**src/rtl/bits_to_bytes_packer.sv**
```systemverilog
// rtl/bits_to_bytes_packer.sv - serial bit stream to byte packer with per-message byte count
`timescale 1ns/1ps
module bits_to_bytes_packer #(
  parameter int LEN = 32
) (
  input  logic       clk,
  input  logic       rst,
  input  logic       start,
  input  logic [7:0] len,
  input  logic       bit_in,
  input  logic       bit_valid,
  output logic       bit_ready,
  output logic [7:0] byte_out,
  output logic       byte_valid,
  input  logic       byte_ready,
  output logic       busy,
  output logic       done
);

  localparam logic [7:0] LEN_MAX = 8'(LEN);

  typedef enum logic [1:0] {IDLE, COLLECT, EMIT, FINISH} state_e;

  state_e     state_q, state_d;
  logic [7:0] target_q, target_d;
  logic [2:0] bit_cnt_q, bit_cnt_d;
  logic [7:0] byte_cnt_q, byte_cnt_d;
  logic [7:0] byte_q, byte_d;
  logic [7:0] eff_len;

  // Requested length is clamped so a message never exceeds LEN bytes.
  assign eff_len = (len > LEN_MAX) ? LEN_MAX : len;

  always_ff @(posedge clk or posedge rst) begin
    if (rst) begin
      state_q    <= IDLE;
      target_q   <= 8'd0;
      bit_cnt_q  <= 3'd0;
      byte_cnt_q <= 8'd0;
      byte_q     <= 8'd0;
    end else begin
      state_q    <= state_d;
      target_q   <= target_d;
      bit_cnt_q  <= bit_cnt_d;
      byte_cnt_q <= byte_cnt_d;
      byte_q     <= byte_d;
    end
  end

  always_comb begin
    state_d    = state_q;
    target_d   = target_q;
    bit_cnt_d  = bit_cnt_q;
    byte_cnt_d = byte_cnt_q;
    byte_d     = byte_q;
    case (state_q)
      IDLE: begin
        if (start) begin
          target_d   = eff_len;
          bit_cnt_d  = 3'd0;
          byte_cnt_d = 8'd0;
          byte_d     = 8'd0;
          state_d    = (eff_len == 8'd0) ? FINISH : COLLECT;
        end
      end
      COLLECT: begin
        if (bit_valid) begin
          byte_d[bit_cnt_q] = bit_in;
          bit_cnt_d         = bit_cnt_q + 3'd1;
          if (bit_cnt_q == 3'd7) begin
            state_d = EMIT;
          end
        end
      end
      EMIT: begin
        if (byte_ready) begin
          byte_cnt_d = byte_cnt_q + 8'd1;
          // Clearing here keeps bits of the previous byte out of the next one.
          byte_d     = 8'd0;
          state_d    = (byte_cnt_d == target_q) ? FINISH : COLLECT;
        end
      end
      FINISH: begin
        state_d = IDLE;
      end
      default: begin
        state_d = IDLE;
      end
    endcase
  end

  assign bit_ready  = (state_q == COLLECT);
  assign byte_valid = (state_q == EMIT);
  assign busy       = (state_q == COLLECT) || (state_q == EMIT);
  assign done       = (state_q == FINISH);
  assign byte_out   = byte_q;

endmodule

```
**config.mk**
```make
export PLATFORM = asap7
export DESIGN_NAME = bits_to_bytes_packer
export DESIGN_NICKNAME = d
export VERILOG_FILES = /design/src/rtl/bits_to_bytes_packer.sv
export SDC_FILE = /design/constraint.sdc
export NUM_CORES = 1
export LEC_CHECK = 0
export BUFFER_PORTS_ARGS = -buffer_cell BUFx3_ASAP7_75t_R
export CAP_MARGIN = 20
export CORE_MARGIN = 0.5
export CORE_UTILIZATION = 62
export CORNER = BC
export CTS_CLUSTER_DIAMETER = 50
export DETAILED_ROUTE_END_ITERATION = 8
export PLACE_DENSITY = 0.95
export SETUP_SLACK_MARGIN = 20.0
export SYNTH_ARGS = -nofsm -noshare
export SYNTH_HDL_FRONTEND = slang
export SYNTH_SLANG_ARGS = --single-unit
export TNS_END_PERCENT = 5
```
**constraint.sdc**
```tcl
# times in ps, capacitances in fF
create_clock -name clk -period 410 [get_ports clk]
set_clock_uncertainty 20 [all_clocks]
set_input_delay 0 -clock clk [delete_from_list [all_inputs] [get_ports clk]]
set_output_delay 0 -clock clk [all_outputs]
set_load 2 [all_outputs]
```
**asap7_excerpts/config.mk**
```make
# Excerpt of asap7/config.mk
# The design's config.mk overrides what is set with ?=.
export DONT_USE_CELLS          = *x1p*_ASAP7* *xp*_ASAP7*
export DONT_USE_CELLS          += SDF* ICG*
export PLACE_DENSITY ?= 0.60
export MIN_ROUTING_LAYER       ?= M2
export MIN_CLK_ROUTING_LAYER   ?= M4
export MAX_ROUTING_LAYER       ?= M7
```
**asap7_excerpts/tech.lef**
```lef
# Excerpt of asap7/lef/asap7_tech_1x_201209.lef
LAYER M2
  TYPE ROUTING ;
  DIRECTION HORIZONTAL ;
  WIDTH 0.018 ;
  PITCH 0.045 0.036 ;
END M2
LAYER M3
  TYPE ROUTING ;
  DIRECTION VERTICAL ;
  PITCH 0.036 ;
  WIDTH 0.018 ;
END M3
LAYER M4
  TYPE ROUTING ;
  DIRECTION HORIZONTAL ;
  PITCH 0.048 ;
  WIDTH 0.024 ;
END M4
LAYER M5
  TYPE ROUTING ;
  DIRECTION VERTICAL ;
  PITCH 0.048 ;
  WIDTH 0.024 ;
END M5
LAYER M6
  TYPE ROUTING ;
  DIRECTION HORIZONTAL ;
  PITCH 0.064 ;
  WIDTH 0.032 ;
END M6
LAYER M7
  TYPE ROUTING ;
  DIRECTION VERTICAL ;
  PITCH 0.064 ;
  WIDTH 0.032 ;
  TYPE ROUTING ;
  DIRECTION VERTICAL ;
END M7
# Excerpt of asap7/lef/asap7sc7p5t_28_R_1x_220121a.lef
SITE asap7sc7p5t
  CLASS CORE ;
  SIZE 0.054 BY 0.270 ;
END asap7sc7p5t
```
**asap7_excerpts/setRC.tcl**
```tcl
# Excerpt of asap7/setRC.tcl
# Resistance in kohm and capacitance in fF, per um of wire. Final timing uses extracted values instead.
set_layer_rc -layer M2 -resistance 4.62311E-02 -capacitance 1.84542E-01
set_layer_rc -layer M3 -resistance 3.63251E-02 -capacitance 1.53955E-01
set_layer_rc -layer M4 -resistance 2.03083E-02 -capacitance 1.89434E-01
set_layer_rc -layer M5 -resistance 1.93005E-02 -capacitance 1.71593E-01
set_layer_rc -layer M6 -resistance 1.18619E-02 -capacitance 1.76146E-01
set_layer_rc -layer M7 -resistance 1.25311E-02 -capacitance 1.47030E-01
set_wire_rc -signal -resistance 3.23151E-02 -capacitance 1.73323E-01
set_wire_rc -clock -resistance 5.13971E-02 -capacitance 1.44549E-01
```
**asap7_excerpts/cells.lib**
```liberty
/* An excerpt, not the whole library; the values are those that the flow read. It holds, for a
   selection of cell families, the type with the most total area after synthesis of run 1. Some
   cells of the worst setup path after layout of run 1 are included. Delay tables are given for some
   arcs of that path, cut to the rows and columns near its slews and loads. The other tables are
   samples, cut to their first index points. All files have the units and conditions of the first.
   Everything else is left out. */
/* asap7/lib/NLDM/asap7sc7p5t_AO_RVT_FF_nldm_211120.lib.gz */
library (asap7sc7p5t_AO_RVT_FF_nldm_211120) {
  delay_model : table_lookup;
  capacitive_load_unit (1,ff);
  leakage_power_unit : "1pW";
  time_unit : "1ps";
  voltage_unit : "1V";
  nom_temperature : 0;
  nom_voltage : 0.77;
  operating_conditions (PVT_0P77V_0C) {
    process : 1;
    temperature : 0;
    voltage : 0.77;
  }
  cell (AO21x1_ASAP7_75t_R) {
    area : 0.08748;
    leakage_power () {
      value : 82.0151;
    }
    pin (Y) {
      direction : output;
      function : "(A1 * A2) + (B)";
    }
    pin (A1) {
      direction : input;
      capacitance : 0.620008;
      rise_capacitance : 0.620008;
      fall_capacitance : 0.611597;
    }
    pin (A2) {
      direction : input;
      capacitance : 0.634173;
      rise_capacitance : 0.634173;
      fall_capacitance : 0.634001;
    }
    pin (B) {
      direction : input;
      capacitance : 0.634463;
      rise_capacitance : 0.626818;
      fall_capacitance : 0.634463;
    }
  }
}
/* asap7/lib/NLDM/asap7sc7p5t_INVBUF_RVT_FF_nldm_220122.lib.gz */
library (asap7sc7p5t_INVBUF_RVT_FF_nldm_211120) {
  cell (INVx1_ASAP7_75t_R) {
    area : 0.04374;
    leakage_power () {
      value : 32.6162;
    }
    pin (Y) {
      direction : output;
      function : "!A";
    }
    pin (A) {
      direction : input;
      capacitance : 0.683716;
      rise_capacitance : 0.683678;
      fall_capacitance : 0.683716;
    }
  }
}
/* asap7/lib/NLDM/asap7sc7p5t_OA_RVT_FF_nldm_211120.lib.gz */
library (asap7sc7p5t_OA_RVT_FF_nldm_211120) {
  lu_table_template (delay_template_7x7_x1) {
    variable_1 : input_net_transition;
    variable_2 : total_output_net_capacitance;
  }
  cell (OA211x2_ASAP7_75t_R) {
    area : 0.11664;
    pin (Y) {
      direction : output;
      function : "(A1 * B * C) + (A2 * B * C)";
      timing () {
        related_pin : "A2";
        timing_sense : positive_unate;
        timing_type : combinational;
        cell_rise (delay_template_7x7_x1) {
          index_1 ("5, 10");
          index_2 ("1.44, 2.88");
          values ( \
            "18.9111, 21.8162", \
            "20.1129, 22.9737" \
          );
        }
      }
    }
    pin (A1) {
      direction : input;
      capacitance : 0.541166;
      rise_capacitance : 0.536639;
      fall_capacitance : 0.541166;
    }
    pin (A2) {
      direction : input;
      capacitance : 0.570419;
      rise_capacitance : 0.570067;
      fall_capacitance : 0.570419;
    }
    pin (B) {
      direction : input;
      capacitance : 0.437017;
      rise_capacitance : 0.437017;
      fall_capacitance : 0.430291;
    }
    pin (C) {
      direction : input;
      capacitance : 0.447261;
      rise_capacitance : 0.447261;
      fall_capacitance : 0.439142;
    }
  }
  cell (OAI21x1_ASAP7_75t_R) {
    area : 0.11664;
    leakage_power () {
      value : 91.5746;
    }
    pin (Y) {
      direction : output;
      function : "(!A1 * !A2) + (!B)";
      timing () {
        related_pin : "A2";
        timing_sense : negative_unate;
        timing_type : combinational;
        cell_rise (delay_template_7x7_x1) {
          index_1 ("20, 40, 80");
          index_2 ("0.72, 1.44, 2.88");
          values ( \
            "10.6223, 12.7978, 16.8088", \
            "13.2696, 15.9262, 20.5735", \
            "17.2274, 20.5181, 26.2519" \
          );
        }
      }
    }
    pin (A1) {
      direction : input;
      capacitance : 1.23921;
      rise_capacitance : 1.23921;
      fall_capacitance : 1.22492;
    }
    pin (A2) {
      direction : input;
      capacitance : 1.07892;
      rise_capacitance : 1.07761;
      fall_capacitance : 1.07892;
    }
    pin (B) {
      direction : input;
      capacitance : 1.37889;
      rise_capacitance : 1.37827;
      fall_capacitance : 1.37889;
    }
  }
}
/* asap7/lib/NLDM/asap7sc7p5t_SIMPLE_RVT_FF_nldm_211120.lib.gz */
library (asap7sc7p5t_SIMPLE_RVT_FF_nldm_250407) {
  lu_table_template (delay_template_7x7) {
    variable_1 : input_net_transition;
    variable_2 : total_output_net_capacitance;
  }
  cell (AND5x1_ASAP7_75t_R) {
    area : 0.11664;
    pin (Y) {
      direction : output;
      function : "(A * B * C * D * E)";
      timing () {
        related_pin : "B";
        timing_sense : positive_unate;
        timing_type : combinational;
        cell_rise (delay_template_7x7) {
          index_1 ("20, 40");
          index_2 ("5.76, 11.52, 23.04");
          values ( \
            "43.4719, 59.4063, 89.8932", \
            "47.1312, 63.1326, 93.6301" \
          );
        }
      }
    }
    pin (A) {
      direction : input;
      capacitance : 0.565781;
      rise_capacitance : 0.563914;
      fall_capacitance : 0.565781;
    }
    pin (B) {
      direction : input;
      capacitance : 0.521039;
      rise_capacitance : 0.521039;
      fall_capacitance : 0.510908;
    }
    pin (C) {
      direction : input;
      capacitance : 0.519626;
      rise_capacitance : 0.519626;
      fall_capacitance : 0.508592;
    }
    pin (D) {
      direction : input;
      capacitance : 0.519304;
      rise_capacitance : 0.519304;
      fall_capacitance : 0.507665;
    }
    pin (E) {
      direction : input;
      capacitance : 0.560405;
      rise_capacitance : 0.560405;
      fall_capacitance : 0.547897;
    }
  }
  cell (OR5x1_ASAP7_75t_R) {
    area : 0.11664;
    pin (Y) {
      direction : output;
      function : "(A) + (B) + (C) + (D) + (E)";
      timing () {
        related_pin : "A";
        timing_sense : positive_unate;
        timing_type : combinational;
        cell_fall (delay_template_7x7) {
          index_1 ("20, 40, 80");
          index_2 ("2.88, 5.76, 11.52");
          values ( \
            "36.6507, 45.1517, 59.8698", \
            "41.723, 50.2192, 64.9971", \
            "49.1674, 57.8134, 72.8704" \
          );
        }
      }
    }
    pin (A) {
      direction : input;
      capacitance : 0.56734;
      rise_capacitance : 0.56734;
      fall_capacitance : 0.565436;
    }
    pin (B) {
      direction : input;
      capacitance : 0.522478;
      rise_capacitance : 0.511084;
      fall_capacitance : 0.522478;
    }
    pin (C) {
      direction : input;
      capacitance : 0.520474;
      rise_capacitance : 0.508527;
      fall_capacitance : 0.520474;
    }
    pin (D) {
      direction : input;
      capacitance : 0.52088;
      rise_capacitance : 0.508005;
      fall_capacitance : 0.52088;
    }
    pin (E) {
      direction : input;
      capacitance : 0.561649;
      rise_capacitance : 0.547954;
      fall_capacitance : 0.561649;
    }
  }
}
/* asap7/lib/NLDM/asap7sc7p5t_SEQ_RVT_FF_nldm_220123.lib */
library (asap7sc7p5t_SEQ_RVT_FF_nldm_220123) {
  lu_table_template (delay_template_7x7) {
    variable_1 : input_net_transition;
    variable_2 : total_output_net_capacitance;
  }
  power_lut_template (passive_power_template_7x1) {
    variable_1 : input_transition_time;
  }
  cell (DFFASRHQNx1_ASAP7_75t_R) {
    area : 0.37908;
    leakage_power () {
      value : 190.671;
    }
    pin (QN) {
      direction : output;
      function : "IQN";
      timing () {
        related_pin : "CLK";
        timing_sense : non_unate;
        timing_type : rising_edge;
        cell_fall (delay_template_7x7) {
          index_1 ("20, 40, 80");
          index_2 ("5.76, 11.52, 23.04");
          values ( \
            "60.73, 76.2625, 103.966", \
            "64.8754, 80.4174, 108.155", \
            "70.3828, 85.9414, 113.695" \
          );
        }
      }
    }
    pin (CLK) {
      direction : input;
      capacitance : 0.503152;
      rise_capacitance : 0.503152;
      fall_capacitance : 0.502958;
      internal_power () {
        when : "(!D * !RESETN * !SETN * !QN)";
        rise_power (passive_power_template_7x1) {
          index_1 ("5, 10, 20");
          values ( \
            "0.3345, 0.32966, 0.324972" \
          );
        }
      }
    }
    pin (D) {
      direction : input;
      capacitance : 0.623429;
      rise_capacitance : 0.623429;
      fall_capacitance : 0.620511;
    }
    pin (RESETN) {
      direction : input;
      capacitance : 0.802909;
      rise_capacitance : 0.802909;
      fall_capacitance : 0.800303;
    }
    pin (SETN) {
      direction : input;
      capacitance : 1.16446;
      rise_capacitance : 1.16211;
      fall_capacitance : 1.16446;
    }
    ff (IQN,IQNN) {
      clear : "!SETN";
      clocked_on : "CLK";
      next_state : "!D";
      preset : "!RESETN";
    }
  }
}
```
======== After elaboration in Yosys (flattened, before gate mapping) ========
Index checks and enable logic that the tools add are counted.
storage, ports and cells
  register bits after elaboration ......... 29
  bits of input ports ..................... 14
  output and inout port bits .............. 12
  word-level logic and storage cells ...... 51
cells by class
  $add $sub $neg .......................... 2
  order comparisons ....................... 3
  equality and inequality tests ........... 9
  multiplexer cells ....................... 20
  reduce and logical (&&, ||, !) cells .... 12
operator list
  kind                 count
  $mux 8               5
  $pmux 8 s3           1
  $pmux 8 s2           1
  $mux 2               6
  $add 8x1->8 const B  1
  $bwmux 8             1
  $eq 8x8->1           1
  $gt 8x6->1 const B   1
  $logic_not 8->1      1
  $pmux 2 s4           1
  $reduce_and 4->1     2
  $mux 3               2
  $pmux 3 s2           1
  $reduce_and 3->1     2
  $eq 2x2->1 const B   2
  $lt 3x4->1 const B   1
  $ne 2x1->1 const B   2
  $ne 2x2->1 const B   2
  $reduce_bool 2->1    2
  $add 3x1->3 const B  1
  $demux 1 s3          1
  $eq 3x3->1 const B   1
  $ge 3x1->1 const B   1
  $reduce_bool 3->1    1
  other kinds (6)      6

======== Longest topological paths before layout ========
Gate-level depths: netlist of run 1.
  depth in word-level cells ............... 7
  mapped depth ............................ 7
  mapped depth without buffers ............ 6

======== Least setup slack after synthesis of run 1 ========
OpenSTA, ideal clock, no wires.
  kind .................................... reg2reg
  start point ............................. reg byte_cnt_q[3]
  end point ............................... reg state_q[1]
  library setup time ...................... 5.9 ps
  arrival ................................. 188.9 ps
  required time ........................... 384.1 ps
  path slack .............................. 195.2 ps
  cell stages (with the launch flop) ...... 7
  buffers on the path ..................... 1
  clock period less this slack ............ 214.8 ps
  cells stage by stage .................... DFFASRHQNx1 OR5x1 BUFx6f OR2x6 AND4x1 OR4x1 OA211x2
on the way
  cells in the longest elaborated chain, start to end .. 5
ends and longest elaborated chain
  element                 RTL line  source
  start, declared         27        logic [7:0] byte_cnt_q, byte_cnt_d;
  start signal, assigned  45        byte_cnt_q <= byte_cnt_d;
  $add 8x1->8             77        byte_cnt_d = byte_cnt_q + 8'd1;
  $eq 8x8->1              80        state_d = (byte_cnt_d == target_q) ? FINISH : COLLECT;
  $mux 2                  80
  $mux 2                  76        if (byte_ready) begin
  $pmux 2 s4              56        case (state_q)
  end signal, assigned    42        state_q <= state_d;
  end, declared           24        state_e state_q, state_d;
Every way passes these cells. The select of a mux whose other input is x is not followed.
A chain may end at the register's enable or synchronous reset.

======== Worst setup path in the final report of run 1 ========
  start point ............................. reg byte_cnt_q[0]
  end point ............................... reg state_q[1]
The elaborated chain is that of the path after synthesis.

======== Use of the excerpt's cells after synthesis of run 1 ========
instances and area
  library cell                   count  area of all instances (sq um)
  DFFASRHQNx1                    27     10.235
  AO21x1                         25     2.187
  INVx1                          29     1.268
  OAI21x1                        10     1.166
  OR5x1                          4      0.467
  AND5x1                         2      0.233
  OA211x2                        2      0.233
  types not in the excerpt (21)  91     9.346
  total                          190    25.136

======== Cell delays on the worst setup path of the routed design of run 1 ========
Extracted parasitics: loads include the wires, and delays are computed at the effective capacitance, not at the whole load.
launch
  kind .................................... reg2reg
  clock arrival at the launching flip-flop .. 38.0 ps
arcs
  library cell  timing arc  edge in and out  input wire delay (ps)  slew at the input (ps)  load (fF)  arc delay (ps)  output arrival (ps)
  DFFASRHQNx1   CLK -> QN   rise -> fall     0.0                    32.8                    11.80      79.1            117.1
  OR5x1         A -> Y      fall -> fall     0.9                    71.3                    7.94       61.2            179.2
  OAI21x1       A2 -> Y     fall -> rise     1.4                    50.7                    0.92       15.1            195.6
  AND5x1        B -> Y      rise -> rise     0.1                    20.7                    0.87       30.0            225.8
  AND3x1        C -> Y      rise -> rise     0.1                    12.9                    0.75       18.2            244.1
  OA211x2       A2 -> Y     rise -> rise     0.1                    9.2                     0.69       18.4            262.6
at the end point
  arrival ................................. 262.7 ps
  required time ........................... 418.8 ps
  path slack .............................. 156.2 ps

==> implementation parameters, run 1 <==
Parameter                              Value

Status
  Result of the run ... finished, final reports clean

Timing
  Final critical delay including setup and external delays ... between 200 and 300 ps
  Total negative slack for setup checks ... 0 ps
  Number of hold-slack violations in the final timing report ... 0
  Measured slew at the worst slew-check pin ... about 170 ps
  Total count of max-transition violations in the final report ... 0
  Unrepaired setup endpoints after global routing ... false
  Count of endpoints failing setup in the final report ... 0
  Max Fclk ... 3940 MHz
  Normalized max-slew margin ... 48.24%
  Final critical-path share of the clock period ... 61.91%
  Worst hold margin ... about 1.1 ps

GRT
  Via count of the first global-routing pass ... 2133
  Gr usage total ... 16.41%
  Largest net degree at the start of global routing ... 28
  Total congestion overflow ... 0
  Wire length of the first global-routing pass ... 1035 um

Place
  # placed instances ... between 200 and 300
  # port buffers ... 25
  Routability cong. ... 0.5009
  DP HPWL ... 329.7 um

Route
  Detail Route Antenna Nets ... 0
  Iteration-0 DRC Markers ... 84
  Count of TritonRoute iterations in the first routing pass ... 2
  Count of unresolved DRC violations after routing ... 0
  Via count ... 2353
  Via density per instance ... 7.174
  Total routed wirelength ... approximately 640 um
  Average wire length per cell after detail routing ... 1.951 um

Floorplanning
  Die Footprint ... 54.27 sq um
  Height of the chip ... 7.367 um
  Placement Rows ... 23
  Die X-Extent ... 7.367 um
  Count of pins on the block boundary ... 26
  Starting density of the core ... 64.07%
  Core footprint ... 39.23 sq um

Finish
  Leading cell type in the layout, fill and taps excluded ... BUFx2_ASAP7_75t_R
  Layout cell share with drive strength beyond 1 ... 36.17%
  Final non-filler cell total ... 328
  Area overhead of the layout relative to synthesis ... 29.23%
  Top library cells by usage in the layout, fill and taps aside ... BUFx2_ASAP7_75t_R, INVx1_ASAP7_75t_R, DFFASRHQNx1_ASAP7_75t_R, TIEHIx1_ASAP7_75t_R
  Utilization after layout ... between 80% and 90%
  NumNets Final ... 297
  Antenna diodes ... 0

Power and ir drop
  Lkg Pwr ... 16.24 nW
  Total power draw ... 524.7 uW
  Power density over the cells ... between 15000 and 20000 nW/um^2
  Worst vdd ir ... slightly below 6 mV

Setup path
  Startpoint kind of the worst setup timing path ... flip-flop
  Kind of capture point of the worst setup path ... flip-flop
  Critical path depth in cells ... 5
  End of the worst register-to-register path ... state_q[1]
  Slowest cell on the critical path ... DFFASRHQNx1_ASAP7_75t_R
  Crit-path leading delay family ... simple AND/OR/NAND/NOR gates
  Register-to-register setup slack ... between 150 and 200 ps
  Path depth of the worst reg2reg path ... 5
  Startpoint of the most critical setup path ... byte_cnt_q[0]
  Critical path, cell by cell ... OR5x1, OAI21x1, AND5x1, AND3x1, OA211x2
  Largest stage delay on the critical path ... 79 ps
  Worst R2R Start ... byte_cnt_q[0]
  Critical path start-end classification ... flip-flop to flip-flop
  CP Data Arrival Time ... 263 ps
  Capturing element of the worst setup path ... state_q[1]
  Data required time of the worst path ... 419 ps
  Largest driver fanout on the critical path ... 12
  Number of buffer and inverter stages on the critical path ... 0

Min path
  Type of the worst min-delay path ... input port to asynchronous set/reset pin

Logic synthesis
  Combinational family with the most area after synthesis ... compound AO/OA/AOI/OAI gates
  Flop and latch count out of synthesis ... 27
  Adder-Cell Fraction of Synth Area ... 0%
  Mean cell area of the mapped netlist ... approximately 0.13 sq um
  Count of distinct cell types in the synthesized netlist ... 28
  Simple-gate portion of the synthesized area ... 21.98%
  Sequential element share of the synthesized area ... 40.72%
  Cell area after technology mapping ... between 20 and 30 sq um
  Area share of xor/xnor cells in the synthesized design ... 1.914%
  Compound-Gate Fraction of Synth Area ... about a quarter
  Cell count after synthesis ... 190
  YS warnings ... 1

CTS
  Clk slew on worst S/H paths ... 33 ps
  Insertion delay to the later sink of the worst-skew pair ... 38 ps
  Clk Tree Root Cell ... BUFx2_ASAP7_75t_R
  Clock net sink count ... 27
  Total number of H-tree levels ... 1
  TritonCTS buffer count ... 3
  Post-CTS Setup Inserts ... 0
  CTS tree ... built
  Max Buffers Root-to-Sink ... 2

Job
  Reported max-cap violation count ... 0
==> synthesized netlist by cell type <==
library cell / n / share of area [%]
AO21x1_ASAP7_75t_R: 25 / 8.7
TIEHIx1_ASAP7_75t_R: 1 / 0.17
OR5x1_ASAP7_75t_R: 4 / 1.9
DFFASRHQNx1_ASAP7_75t_R: 27 / 41
OA211x2_ASAP7_75t_R: 2 / 0.93
NOR3x1_ASAP7_75t_R: 2 / 1.3
OR4x1_ASAP7_75t_R: 4 / 1.6
INVx3_ASAP7_75t_R: 1 / 0.29
AND3x1_ASAP7_75t_R: 7 / 2.4
AND5x1_ASAP7_75t_R: 2 / 0.93
AND4x1_ASAP7_75t_R: 4 / 1.6
BUFx2_ASAP7_75t_R: 4 / 1.2
AND2x2_ASAP7_75t_R: 7 / 2.4
OA21x2_ASAP7_75t_R: 9 / 3.7
AO32x1_ASAP7_75t_R: 4 / 1.9
OR2x6_ASAP7_75t_R: 1 / 0.70
OR3x2_ASAP7_75t_R: 1 / 0.41
OAI21x1_ASAP7_75t_R: 10 / 4.6
INVx1_ASAP7_75t_R: 29 / 5.0
NAND2x1_ASAP7_75t_R: 7 / 2.4
OR2x2_ASAP7_75t_R: 3 / 1.0
BUFx3_ASAP7_75t_R: 1 / 0.35
BUFx6f_ASAP7_75t_R: 4 / 2.3
OR3x1_ASAP7_75t_R: 10 / 3.5
AO22x1_ASAP7_75t_R: 4 / 2.1
XNOR2x2_ASAP7_75t_R: 3 / 1.9
AOI21x1_ASAP7_75t_R: 9 / 4.2
NOR2x1_ASAP7_75t_R: 5 / 1.7
==> flip-flops by register name, indices dropped and copies added (netlist names) <==
name,flops
byte_cnt_q,8
state_q,2
bit_cnt_q,3
target_q,6
byte_out,8
==> per-stage QoR <==
stage,worst slack (ps),instance area [sq um]
floorplan,195.2,26.27
global placement,167.2,28.84
detailed placement,165.0,28.84
CTS,162.9,32.48
global route,152.6,32.48
finish,156.2,32.48
==> report_power, final <==
group	internal, mW	switching (mW)
sequential	0.135	0.0630
clock	0.0132	0.0299
combinational	0.147	0.137
==> tightest hold or removal path, delay by kind of cell <==
kind     cells  cell delay (ps)
buf+inv      4               94
==> metal layers <==
| metal | GRT usage [%] | wire length, um |
|---|---|---|
| M7 | 0 | 0 |
| M6 | 0 | 0 |
| M5 | 5.354 | 19 |
| M4 | 3.990 | 122 |
| M3 | 33.75 | 321 |
| M2 | 37.26 | 176 |
==> worst min path at each step <==
stage	startpoint	end	slack (ps)
3_3_place_gp	len[0]	target_q[0]	-7
6_report	rst	byte_out[1]	1
5_1_grt	len[6]	target_q[2]	2
4_1_cts	len[6]	target_q[2]	0.8
3_5_place_dp	len[0]	target_q[0]	-6
2_1_floorplan	len[0]	target_q[0]	-18
==> layout make-up <==
type / instances / area [sq um]
tie cells: 27 / 1.181
multi-input cells: 123 / 12.55
inverters: 30 / 1.341
flip-flops and latches: 27 / 10.24
well taps: 46 / 1.341
fillers: 144 / 6.751
repair buffers: 71 / 5.540
clock buffers: 4 / 0.2916
==> logic make-up after synthesis <==
family,Yosys count
AOI/OAI and AO/OA,63
xor gates and xnor gates,3
buffers and inverters,39
DFF,27
other,1
and+or+nand+nor,57
==> repair_timing <==
| action | 4_1_cts | 5_1_grt |
|---|---|---|
| hold buffers | 46 | 0 |
| resized for setup | 0 | 0 |
| hold endpoints to repair | 54 | 0 |
(Power assumes the default switching activity.)
==> run 2: changes to the inputs <==
--- a/config.mk
+++ b/config.mk
@@ -5,14 +5,15 @@
 export SDC_FILE = /design/constraint.sdc
 export NUM_CORES = 1
 export LEC_CHECK = 0
+export ABC_AREA = 1
 export BUFFER_PORTS_ARGS = -buffer_cell BUFx3_ASAP7_75t_R
 export CAP_MARGIN = 20
 export CORE_MARGIN = 0.5
-export CORE_UTILIZATION = 62
+export CORE_UTILIZATION = 52
 export CORNER = BC
 export CTS_CLUSTER_DIAMETER = 50
 export DETAILED_ROUTE_END_ITERATION = 8
-export PLACE_DENSITY = 0.95
+export PLACE_DENSITY = 0.88
 export SETUP_SLACK_MARGIN = 20.0
 export SYNTH_ARGS = -nofsm -noshare
 export SYNTH_HDL_FRONTEND = slang
==> constraint.sdc (replaced) <==
# times in ps, capacitances in fF
create_clock -name clk -period 215 [get_ports clk]
set_clock_uncertainty 20 [all_clocks]
set_input_delay 0 -clock clk [delete_from_list [all_inputs] [get_ports clk]]
set_output_delay 0 -clock clk [all_outputs]
set_load 2 [all_outputs]
==> implementation parameters, run 2 <==
Parameter                              Value

Status
  Result of the run ... finished, final reports clean

Setup path
  Crit-path leading delay family ... compound AO/OA/AOI/OAI gates
  Data required time of the worst path ... between 200 and 250 ps
  Startpoint kind of the worst setup timing path ... flip-flop
  Kind of capture point of the worst setup path ... flip-flop
  Cell seen most often among critical-path stages ... OAI21x1_ASAP7_75t_R
  Largest driver fanout on the critical path ... 7
  Critical path, cell by cell ... BUFx3, NAND2x1, OA22x2, AND2x4, OAI21x1, OAI21x1, OAI21x1
  Critical path start-end classification ... flip-flop to flip-flop
  Largest stage delay on the critical path ... 61 ps
  Number of buffer and inverter stages on the critical path ... 1
  CP Data Arrival Time ... about 220 ps
  Slowest cell on the critical path ... DFFASRHQNx1_ASAP7_75t_R

Timing
  Count of endpoints failing setup in the final report ... 0
  Final critical delay including setup and external delays ... 201.0 ps
  Final Worst Setup Slack ... approximately 14 ps
  Unrepaired setup endpoints after global routing ... true
  Total count of max-transition violations in the final report ... 0
  Total negative slack for setup checks ... 0 ps
  Measured slew at the worst slew-check pin ... approximately 160 ps
  Final critical-path share of the clock period ... 93.50%
  Normalized max-slew margin ... about half
  Number of hold-slack violations in the final timing report ... 0
  Max Fclk ... ~5000 MHz

Route
  Detail Route Antenna Nets ... 0
  Via count ... ~2.2k
  Average wire length per cell after detail routing ... ~1.4 um
  Count of unresolved DRC violations after routing ... 0
  Count of TritonRoute iterations in the first routing pass ... 4
  Total routed wirelength ... 540 um
  Iteration-0 DRC Markers ... 48
  Via density per instance ... 5.805

Logic synthesis
  Mean cell area of the mapped netlist ... 0.1319 sq um
  YS warnings ... 1
  Cell types with the highest counts after synthesis ... INVx1_ASAP7_75t_R, DFFASRHQNx1_ASAP7_75t_R, OAI21x1_ASAP7_75t_R
  Flip-flop cell with the highest count after synthesis ... DFFASRHQNx1_ASAP7_75t_R
  Cell area after technology mapping ... 26.65 sq um
  Cell type with the highest aggregate area in the netlist ... DFFASRHQNx1_ASAP7_75t_R
  Dominant cell by count in the synthesized netlist ... INVx1_ASAP7_75t_R
  Count of distinct cell types in the synthesized netlist ... 32
  Cell types with the largest area share after synthesis ... DFFASRHQNx1_ASAP7_75t_R, OAI21x1_ASAP7_75t_R, INVx1_ASAP7_75t_R
  Fraction of registers with async set/reset ... 100.0%
  Flop and latch count out of synthesis ... 27
  Sequential element share of the synthesized area ... 38.40%
  Cell count after synthesis ... approximately 200
  Post-synth top area share ... between 30% and 40%

Min path
  Type of the worst min-delay path ... input port to asynchronous set/reset pin

Place
  DP HPWL ... 339.8 um
  Routability cong. ... approximately 0.52
  # placed instances ... 310
  Worst slack, placed ... 5.975 ps
  # port buffers ... 25

Floorplanning
  Starting density of the core ... 53.67%
  Count of pins on the block boundary ... 26
  Die X-Extent ... 8.159 um
  Placement Rows ... 26
  Die Footprint ... 66.57 sq um
  Height of the chip ... 8.159 um
  Core footprint ... 49.66 sq um

Power and ir drop
  Net Sw Frac ... 44.97%
  Clock power frac ... 11.5%
  Internal power component ... 523.4 uW
  Power density over the cells ... 25760 nW/um^2
  Switching pwr ... 427.7 uW
  Worst vdd ir ... 7.572 mV
  Part of the power in registers ... between 20% and 30%
  Portion of total power attributed to combinational logic ... between 60% and 70%
  Lkg Pwr ... 20.39 nW

Job
  Reported max-cap violation count ... 0

CTS
  Insertion delay to the later sink of the worst-skew pair ... around 38 ps
  Clk Tree Root Cell ... BUFx2_ASAP7_75t_R
  TritonCTS buffer count ... 3
  Total number of H-tree levels ... 1
  CTS tree ... built
  Clk slew on worst S/H paths ... 34 ps
  Clock net sink count ... 27
  Max Buffers Root-to-Sink ... 2

GRT
  Via count of the first global-routing pass ... 2117
  Largest net degree at the start of global routing ... 28
  Total congestion overflow ... 0
  Gr usage total ... around a tenth
  Wire length of the first global-routing pass ... 910 um

Finish
  Leading cell type in the layout, fill and taps excluded ... BUFx2_ASAP7_75t_R
  Antenna diodes ... 0
  Top library cells by usage in the layout, fill and taps aside ... BUFx2_ASAP7_75t_R, BUFx3_ASAP7_75t_R, INVx1_ASAP7_75t_R
  Area overhead of the layout relative to synthesis ... 38.57%
  NumNets Final ... 338
  Final non-filler cell total ... 375
  Layout cell share with drive strength beyond 1 ... 39.94%
-- run 2: final cells by class --
cell class	instances	area, sq um
timing repair buffer	97	7.742
tie	27	1.181
sequential	27	10.24
inverter	44	2.056
fill	211	12.73
tap	52	1.516
multi-input combinational	124	13.75
clock buffer	4	0.4520
-- run 2: power by group through the flow --
stage                     Sequential, mW  Combinational [mW]  Clock (mW)
after global placement             0.241               0.530           0
after CTS                          0.231               0.599       0.110
final                              0.232               0.610       0.110
after floorplan                    0.226               0.464           0
after detailed placement           0.242               0.536           0
after global routing               0.234               0.635       0.113
-- run 2: logic make-up after synthesis --
family	Yosys count	synth area share (%)
and+or+nand+nor	67	25.27
AOI/OAI and AO/OA	51	22.48
other	1	0.1641
buffers and inverters	50	10.07
DFF	27	38.40
xor gates and xnor gates	6	3.611
-- run 2: worst paths after layout --
check / cells past startpoint / slack (ps) / startpoint / endpoint
worst min register to register: 1 / 26 / target_q[4] / target_q[4]
worst min-delay path: 4 / 1 / rst / byte_out[6]
worst max register to register: 7 / 14 / state_q[0] / byte_out[2]
worst max-delay path: 7 / 14 / state_q[0] / byte_out[2]
min in group clk: 5 / 4 / bit_in / byte_out[4]
max in group asynchronous: 4 / 146 / rst / target_q[0]
-- run 2: timing repair --
| item | CTS | global route |
|---|---|---|
| hold buffers | 50 | 1 |
| resized for setup | 0 | 1 |
| pin swaps | 4 | 2 |
| setup buffers | 9 | 1 |
| gates cloned | 0 | 0 |
| endpoints found under the hold margin | 54 | 1 |
| endpoints found under the setup margin | 23 | 18 |
-- run 2: per-layer routing --
layer	GRT usage (%)	wire length [um]	part of all wire, %	vias up
M7	0	0	0	-
M6	0	0	0	0
M5	2.537	10	1.9	0
M4	2.424	48	8.9	14
M3	24.00	297	55	136
M2	21.65	184	34	1169
M1	-	-	-	858
-- run 2: metrics by stage --
stage / total power [mW] / utilization, % / instance area, sq um / hold slack, ps
after global placement: 0.7708 / 64.18 / 31.87 / -6.191
after detailed placement: 0.7782 / 64.18 / 31.87 / -5.818
after global routing: 0.9813 / 74.37 / 36.93 / 4.404
after floorplan: 0.6905 / - / 27.88 / -18.05
after CTS: 0.9403 / 74.02 / 36.76 / 0.6068
final: 0.9512 / 74.37 / 36.93 / 1.303
-- run 2: worst reg2reg max path, stage delays in order, from the launching register on --
cell and delay [ps]:
DFFASRHQNx1_ASAP7_75t_R 61, BUFx3_ASAP7_75t_R 22, NAND2x1_ASAP7_75t_R 7, OA22x2_ASAP7_75t_R 19
AND2x4_ASAP7_75t_R 17, OAI21x1_ASAP7_75t_R 25, OAI21x1_ASAP7_75t_R 20, OAI21x1_ASAP7_75t_R 10
